[src/rtl/vga_fb_write_buffer.sv]
// Pixel write buffer on the VGA pixel clock: holds processor stores and commits them only during blanking.
// Latency: commit no earlier than the second edge after acceptance. Backpressure: wr_ready low while the FIFO is full.

// Generic occupancy-tracked FIFO; level is kept separately so full/empty are unambiguous at wrap.
// Latency: head visible the cycle after push into an empty FIFO. Backpressure: caller must not push when full or pop when empty.
module vga_fb_fifo #(
  parameter int W     = 36,
  parameter int DEPTH = 8,
  localparam int AW   = $clog2(DEPTH),
  localparam int LW   = AW + 1
) (
  input  logic          clk,
  input  logic          reset,
  input  logic          push,
  input  logic          pop,
  input  logic [W-1:0]  push_dat,
  output logic [W-1:0]  head_dat,
  output logic [LW-1:0] level
);

  logic [W-1:0]  mem [DEPTH];
  logic [AW-1:0] wr_ptr;
  logic [AW-1:0] rd_ptr;

  always_ff @(posedge clk or negedge reset) begin
    if (!reset) begin
      wr_ptr <= '0;
      rd_ptr <= '0;
      level  <= '0;
    end else begin
      if (push) wr_ptr <= wr_ptr + 1'b1;
      if (pop)  rd_ptr <= rd_ptr + 1'b1;
      case ({push, pop})
        2'b10:   level <= level + 1'b1;
        2'b01:   level <= level - 1'b1;
        default: level <= level;
      endcase
    end
  end

  // Storage needs no reset: level gates every read of it.
  always_ff @(posedge clk) begin
    if (push) mem[wr_ptr] <= push_dat;
  end

  assign head_dat = mem[rd_ptr];

endmodule

// Framebuffer write buffer top: range-checks stores, queues them, drains one per cycle while blanking.
// Latency: 2 edges minimum from accept to fb_we. Backpressure: wr_ready = not full, from registered level only.
module vga_fb_write_buffer #(
  parameter int DATA_W    = 18,
  parameter int ADDR_W    = 18,
  parameter int DEPTH     = 8,
  parameter int FB_PIXELS = 160000
) (
  input  logic                     clk,
  input  logic                     reset,
  input  logic                     wr_valid,
  output logic                     wr_ready,
  input  logic [ADDR_W-1:0]        wr_addr,
  input  logic [DATA_W-1:0]        wr_data,
  input  logic                     vga_blank_n,
  output logic                     fb_we,
  output logic [ADDR_W-1:0]        fb_addr,
  output logic [DATA_W-1:0]        fb_data,
  output logic [$clog2(DEPTH):0]   level,
  output logic                     drop_flag
);

  localparam int LW = $clog2(DEPTH) + 1;

  typedef struct packed {
    logic [ADDR_W-1:0] addr;
    logic [DATA_W-1:0] data;
  } entry_t;

  entry_t push_ent;
  entry_t head_ent;
  logic   in_range;
  logic   accept;
  logic   push;
  logic   pop;

  assign wr_ready = (level != LW'(DEPTH));
  assign in_range = (32'(wr_addr) < 32'(FB_PIXELS));
  assign accept   = wr_valid & wr_ready;
  assign push     = accept & in_range;
  // Commits only in blanking so stores never race scan-out reads.
  assign pop      = (level != '0) & ~vga_blank_n;

  assign push_ent.addr = wr_addr;
  assign push_ent.data = wr_data;

  vga_fb_fifo #(
    .W     (ADDR_W + DATA_W),
    .DEPTH (DEPTH)
  ) u_fifo (
    .clk      (clk),
    .reset    (reset),
    .push     (push),
    .pop      (pop),
    .push_dat (push_ent),
    .head_dat (head_ent),
    .level    (level)
  );

  always_ff @(posedge clk or negedge reset) begin
    if (!reset) begin
      fb_we   <= 1'b0;
      fb_addr <= '0;
      fb_data <= '0;
    end else begin
      fb_we <= pop;
      if (pop) begin
        fb_addr <= head_ent.addr;
        fb_data <= head_ent.data;
      end
    end
  end

  // Sticky until reset; a rejected (full) request never reaches here.
  always_ff @(posedge clk or negedge reset) begin
    if (!reset) begin
      drop_flag <= 1'b0;
    end else if (accept && !in_range) begin
      drop_flag <= 1'b1;
    end
  end

endmodule
[config.mk]
export PLATFORM = asap7
export DESIGN_NAME = vga_fb_write_buffer
export DESIGN_NICKNAME = d
export VERILOG_FILES = /design/src/rtl/vga_fb_write_buffer.sv
export SDC_FILE = /design/constraint.sdc
export NUM_CORES = 1
export LEC_CHECK = 0
export ABC_AREA = 1
export BUFFER_PORTS_ARGS = -buffer_cell BUFx2_ASAP7_75t_R
export CAP_MARGIN = 20
export CELL_PAD_IN_SITES_DETAIL_PLACEMENT = 1
export CELL_PAD_IN_SITES_GLOBAL_PLACEMENT = 1
export CORE_MARGIN = 0.5
export CORE_UTILIZATION = 54
export CORNER = WC
export CTS_CLUSTER_DIAMETER = 25
export DETAILED_ROUTE_END_ITERATION = 16
export PLACE_DENSITY_LB_ADDON = 0.1
export SETUP_SLACK_MARGIN = 10.0
export SLEW_MARGIN = 20
export SYNTH_ARGS = -nofsm -noshare
export SYNTH_HDL_FRONTEND = slang
export SYNTH_SLANG_ARGS = --single-unit
[constraint.sdc]
# times in ps, capacitances in fF
create_clock -name clk -period 1250 [get_ports clk]
set_input_delay 62.5 -clock clk [delete_from_list [all_inputs] [get_ports clk]]
set_output_delay 62.5 -clock clk [all_outputs]
set_load 1 [all_outputs]
==> results of run 1 <==
-- worst max-delay path, stage by stage (launching register included) --
cell	delay [ps]
DFFASRHQNx1	124
NAND2x1	30
BUFx5	118
OR3x1	151
BUFx2	157
OAI21x1	38
-- per-stage QoR --
step                      util [%]  setup WS [ps]  hold slack [ps]
final                         59.2            576             9.56
after global routing          59.2            555             2.18
after CTS                     58.5            569             1.28
after detailed placement      55.4            578             84.3
after global placement        55.3            592             83.8
after floorplan                  -            755             34.3
-- metal layers --
| metal | global-route usage [%] | up-vias | routed length, um |
|---|---|---|---|
| M1 | - | 6323 | - |
| M2 | 33.0 | 9801 | 2140 |
| M3 | 29.4 | 928 | 2880 |
| M4 | 2.49 | 115 | 535 |
| M5 | 2.01 | 0 | 100 |
| M6 | 0 | 0 | 0 |
| M7 | 0 | - | 0 |
-- flip-flops by register name (all words and copies together) (netlist names) --
| register | cells |
|---|---|
| drop_flag | 1 |
| fb_addr | 18 |
| fb_data | 18 |
| fb_we | 1 |
| u_fifo.level | 4 |
| u_fifo.mem | 288 |
| u_fifo.rd_ptr | 3 |
| u_fifo.wr_ptr | 3 |
-- cells in the mapped netlist (10+ instances only) --
| cell type | n | area [um^2] |
|---|---|---|
| OAI21x1 | 639 | 74.5 |
| INVx1 | 374 | 16.4 |
| DFFHQNx1 | 288 | 84.0 |
| OA21x2 | 94 | 9.59 |
| AO21x1 | 74 | 6.47 |
| BUFx2 | 74 | 5.39 |
| NAND2x1 | 63 | 5.51 |
| DFFASRHQNx1 | 48 | 18.2 |
| BUFx3 | 41 | 3.59 |
| AO221x1 | 36 | 5.25 |
| OA211x2 | 22 | 2.57 |
| BUFx6f | 21 | 3.06 |
| AND4x1 | 14 | 1.43 |
| OAI22x1 | 14 | 2.04 |
| BUFx4f | 12 | 1.40 |
| NOR2x1 | 10 | 0.875 |
-- layout by cell type (no fill, tap or decap), types with 40 or more instances in the layout --
cell type      n
DFFASRHQNx1   48
INVx1        370
NAND2x1       63
DFFHQNx1     288
TIEHIx1       48
OAI21x1      639
OA21x2        94
BUFx2        163
BUFx8         40
AO21x1        74
-- area by class of cell --
cell class                      instances  share of cell area [%]
Sequential cell                       336                    38.6
Inverter                              381                    6.38
Timing Repair Buffer                  180                    6.00
Clock buffer                           76                    4.05
Multi-Input combinational cell        998                    42.4
Tap cell                              156                    1.72
Tie cell                               48                   0.793
Clock inverter                          1                  0.0275
-- kinds of logic (layout without fill, tap and decap cells) --
group,Yosys count,after routing,share of synthesized area (%)
XOR/XNOR,8,8,0.524
flip-flops,336,336,41.7
AO/OA/AOI/OAI,885,885,41.3
adder cells (fa/ha/maj),1,1,0.0833
AND/OR/NAND/NOR,104,104,3.96
buffers and inverters,530,638,12.4
other,1,48,0.0179
-- power breakdown --
group	internal [W]	total (W)	switching [W]	leakage, nW
Sequential	0.000475	0.000530	0.0000537	966
Clock	0.000122	0.000212	0.0000902	193
Combinational	0.000277	0.000693	0.000414	1580
-- worst paths after layout --
check                                          to  slack, ps
worst max-delay path            u_fifo.mem[1][11]        576
worst min-delay path            u_fifo.mem[0][26]         10
worst max register to register  u_fifo.mem[1][11]        576
worst min register to register        fb_data[11]         84
max in group asynchronous             fb_addr[15]       1143
min in group asynchronous             fb_data[16]         19
==> qor.yml, run 1 <==
grt:
  grt_pass1_vias: 16000
  gr-total-overflow: 0
  grt_pass1_wl_um: 8720
  grt_max_degree: 73
  grtUsageTotal_pct: 13.8
pwr:
  p_total_w: 0.00143
  p_per_area_nw_per_um2: 5420
  max-vdd-ir-drop_mv: 1.87
  p_leak_nw: 2740
place:
  placed_area_um2: 248
  place_inst: 2040
  gp_congestion: 0.543
  port_buffers: 82
  dpl.hpwl_um: 3210
cells_and_area:
  drive_above_1_share_pct: 19.7
  seqCellArea_um2: 102
  multiInputGateArea_um2: 112
  stdcell_area_um2: 265
  nFillCells: 3186
  syn_to_final_growth_pct: 8.10
  nets: 2028
  instances_no_fill: 2176
  n_antenna_cell: 0
synthesis:
  ys_seq_area_share_pct: 41.7
  synthFlopType: "DFFHQNx1"
  syn_area_um2: 245
  synth_seq_cells: 336
  synth.avg_cell_area_um2: 0.131
  synth_cell_types: 31
  synth_cells: 1865
  async_flop_share_pct: 14.3
  yosys_warnings: 1
min_path:
  holdPathStages: 3
  hp-start: "wr_addr[8]"
  hold_path.class: "primary input to flop"
drt:
  vias: 17200
  post_drt_wl_per_cell_um: 2.60
  vias_per_cell: 7.89
  drt_pass1_iterations: 3
  drc: 0
  antenna_left: 0
  drt-initial-drc-count: 270
  routed_wl_um: 5660
timing:
  slew_violations: 0
  period_needed_ps: 674
  fmax_ghz: 1.48
  worst_pin_slew_ps: 264
  relSlewSlack_pct: 17.6
  tns_ps: 0
  skew_ps: 12.2
  rsz0062_at_grt: "false"
  hold_viol_final: 0
  setup_viol: 0
  period_share_pct: 53.9
critical_path:
  reg2reg_depth: 5
  start_kind: "flop"
  criticalPathCategory: "flop to flop"
  cp-startpoint: "u_fifo.wr_ptr[1]"
  critPathRequiredTime_ps: 1378
  crit_path_max_fanout: 57
  crit_path_end_kind: "flop"
  cp_data_arrival_time_ps: 802
  timing.rr.start: "u_fifo.wr_ptr[1]"
floorplan:
  start_util_pct: 54.8
  die_height_um: 22.3
  core_um2: 447
  die-area_um2: 497
  die_x_um: 22.3
  io_pins: 83
  fp-row-count: 78
clock_tree:
  clockBufferDepth: 3
  cts_sinks: 336
  numCtsBuffers: 42
  clkTransAtPathRegs_ps: 25
  root_buffer: "BUFx4"
  htreeDepth: 2
  post-cts-setup-buffers: 0
  cts_tree: "done"
  clk_latency_ps: 149
  hold_buffers: 41
job:
  maxCapViolCount: 0
outcome:
  status: "complete, no violations"
Power figures use the tool's default switching activity.
==> run 2: changes to the inputs <==
Settings changed: CORE_UTILIZATION 54 to 50.
Clock period 1250 ps to 690 ps, I/O delays scaled along.
==> qor.yml, run 2 (synthesized netlist as in run 1, its figures left out) <==
outcome:
  status: "complete, no violations"
timing:
  setup_viol: 0
  relSlewSlack_pct: 18.8
  rsz0062_at_grt: "false"
  tns_ps: 0
  fmax_ghz: 1.79
  hold_viol_final: 0
  period_needed_ps: 559
  slew_violations: 0
  skew_ps: 13.6
  period_share_pct: 81.0
  worst_pin_slew_ps: 260
cells_and_area:
  top_regs: "u_fifo.mem (288), fb_addr (18), fb_data (18)"
  largest_register_ffs: 288
  n_antenna_cell: 0
  multiInputGateArea_um2: 112
  final_cell_mix: "639 x OAI21x1, 371 x INVx1, 288 x DFFHQNx1"
  syn_to_final_growth_pct: 7.42
  seqCellArea_um2: 102
  layout_commonest_cell: "OAI21x1"
  nets: 2022
  stdcell_area_um2: 263
  postLayoutCoreUtil_pct: 54.5
  drive_above_1_share_pct: 18.6
  nFillCells: 3347
  regMostFlops: "u_fifo.mem"
grt:
  gr-total-overflow: 0
  grt_pass1_wl_um: 8750
  grtUsageTotal_pct: 12.9
  grt_util_m2_pct: 31.1
  grt_util_m3_pct: 28.3
  grt_max_degree: 75
  busiest_layer: "M2"
  grt_pass1_vias: 15800
  grt_use_m4_pct: 1.55
clock_tree:
  clk_latency_ps: 130
  htreeDepth: 1
  clockBufferDepth: 3
  root_buffer: "BUFx8"
  numCtsBuffers: 21
  clkTransAtPathRegs_ps: 23
  cts_sinks: 336
  cts_tree: "done"
pwr:
  p_leak_nw: 2730
  p_total_w: 0.00256
  max-vdd-ir-drop_mv: 5.01
  p_per_area_nw_per_um2: 9730
drt:
  vias_per_cell: 7.94
  drt-initial-drc-count: 305
  vias: 17100
  post_drt_wl_per_cell_um: 2.63
  antenna_left: 0
  drt_pass1_iterations: 4
  routed_wl_um: 5680
  drc: 0
floorplan:
  die_height_um: 23.1
  start_util_pct: 50.7
  die_x_um: 23.1
  io_pins: 83
  fp-row-count: 81
  die-area_um2: 535
  core_um2: 483
job:
  maxCapViolCount: 0
min_path:
  hold_end: "drop_flag"
  hp-start: "wr_valid"
  holdPathStages: 5
  hold_path.class: "primary input to flop"
critical_path:
  reg2reg_depth: 8
  timing.rr.start: "u_fifo.level[1]"
  r2r_slack_ps: 131
  crit_path_end_kind: "flop"
  crit_path_max_fanout: 22
  cp_data_arrival_time_ps: 652
  criticalPathCategory: "flop to flop"
  start_kind: "flop"
  r2r-end: "u_fifo.mem[4][35]"
  critPathRequiredTime_ps: 784
place:
  dpl.hpwl_um: 3460
  gp_congestion: 0.541
  placed_area_um2: 250
  port_buffers: 82
[run 2: layout make-up]
cell class,count,share of cell area [%]
tie cells,48,0.798
flip-flops and latches,336,38.8
well taps,162,1.80
clock buffers,32,3.18
repair buffers,195,6.17
clock inverters,4,0.111
inverters,381,6.41
multi-input cells,998,42.7
[run 2: per-stage QoR]
stage | setup WS [ps] | std cells | hold WS (ps)
after detailed placement | 145 | 2066 | 73.9
after CTS | 136 | 2151 | 4.19
final | 131 | 2156 | 10.2
after global placement | 149 | 2062 | 68.4
after global routing | 110 | 2156 | 6.96
after floorplan | 195 | 1912 | 6.25
[run 2: worst max-delay path by stage]
stage,from,slack (ps),depth (start not counted),end
global placement,u_fifo.level[1],149,8,u_fifo.mem[0][10]
floorplan,u_fifo.level[1],195,10,u_fifo.level[2]
finish,u_fifo.level[1],131,8,u_fifo.mem[4][35]
global route,u_fifo.level[1],110,8,u_fifo.mem[4][35]
CTS,u_fifo.level[1],136,8,u_fifo.mem[4][35]
detailed placement,u_fifo.level[1],145,8,u_fifo.mem[6][7]
[run 2: critical path, stage by stage, from the launching register on]
cell and delay [ps]:
DFFASRHQNx1 99, AND3x2 64, AOI21x1 44, INVx2 32
NOR2x2 28, NAND2x2 97, BUFx2 101, OAI21x1 30
OAI21x1 19
[run 2: what timing repair did]
item,CTS,global route
hold buffers,49,0
setup buffers,0,0
hold endpoints to repair,315,0
[run 2: metal layers]
| layer | routed length, um | vias to the layer above |
|---|---|---|
| M1 | - | 6291 |
| M2 | 2220 | 10000 |
| M3 | 2970 | 756 |
| M4 | 412 | 81 |
| M5 | 82 | 0 |
| M6 | 0 | 0 |
| M7 | 0 | - |
[run 2: report_power, final]
group	internal [W]	switching (W)	total, W	leakage [nW]
clock network	0.000200	0.000160	0.000360	182
logic	0.000488	0.000755	0.00124	1580
registers	0.000861	0.0000930	0.000955	966
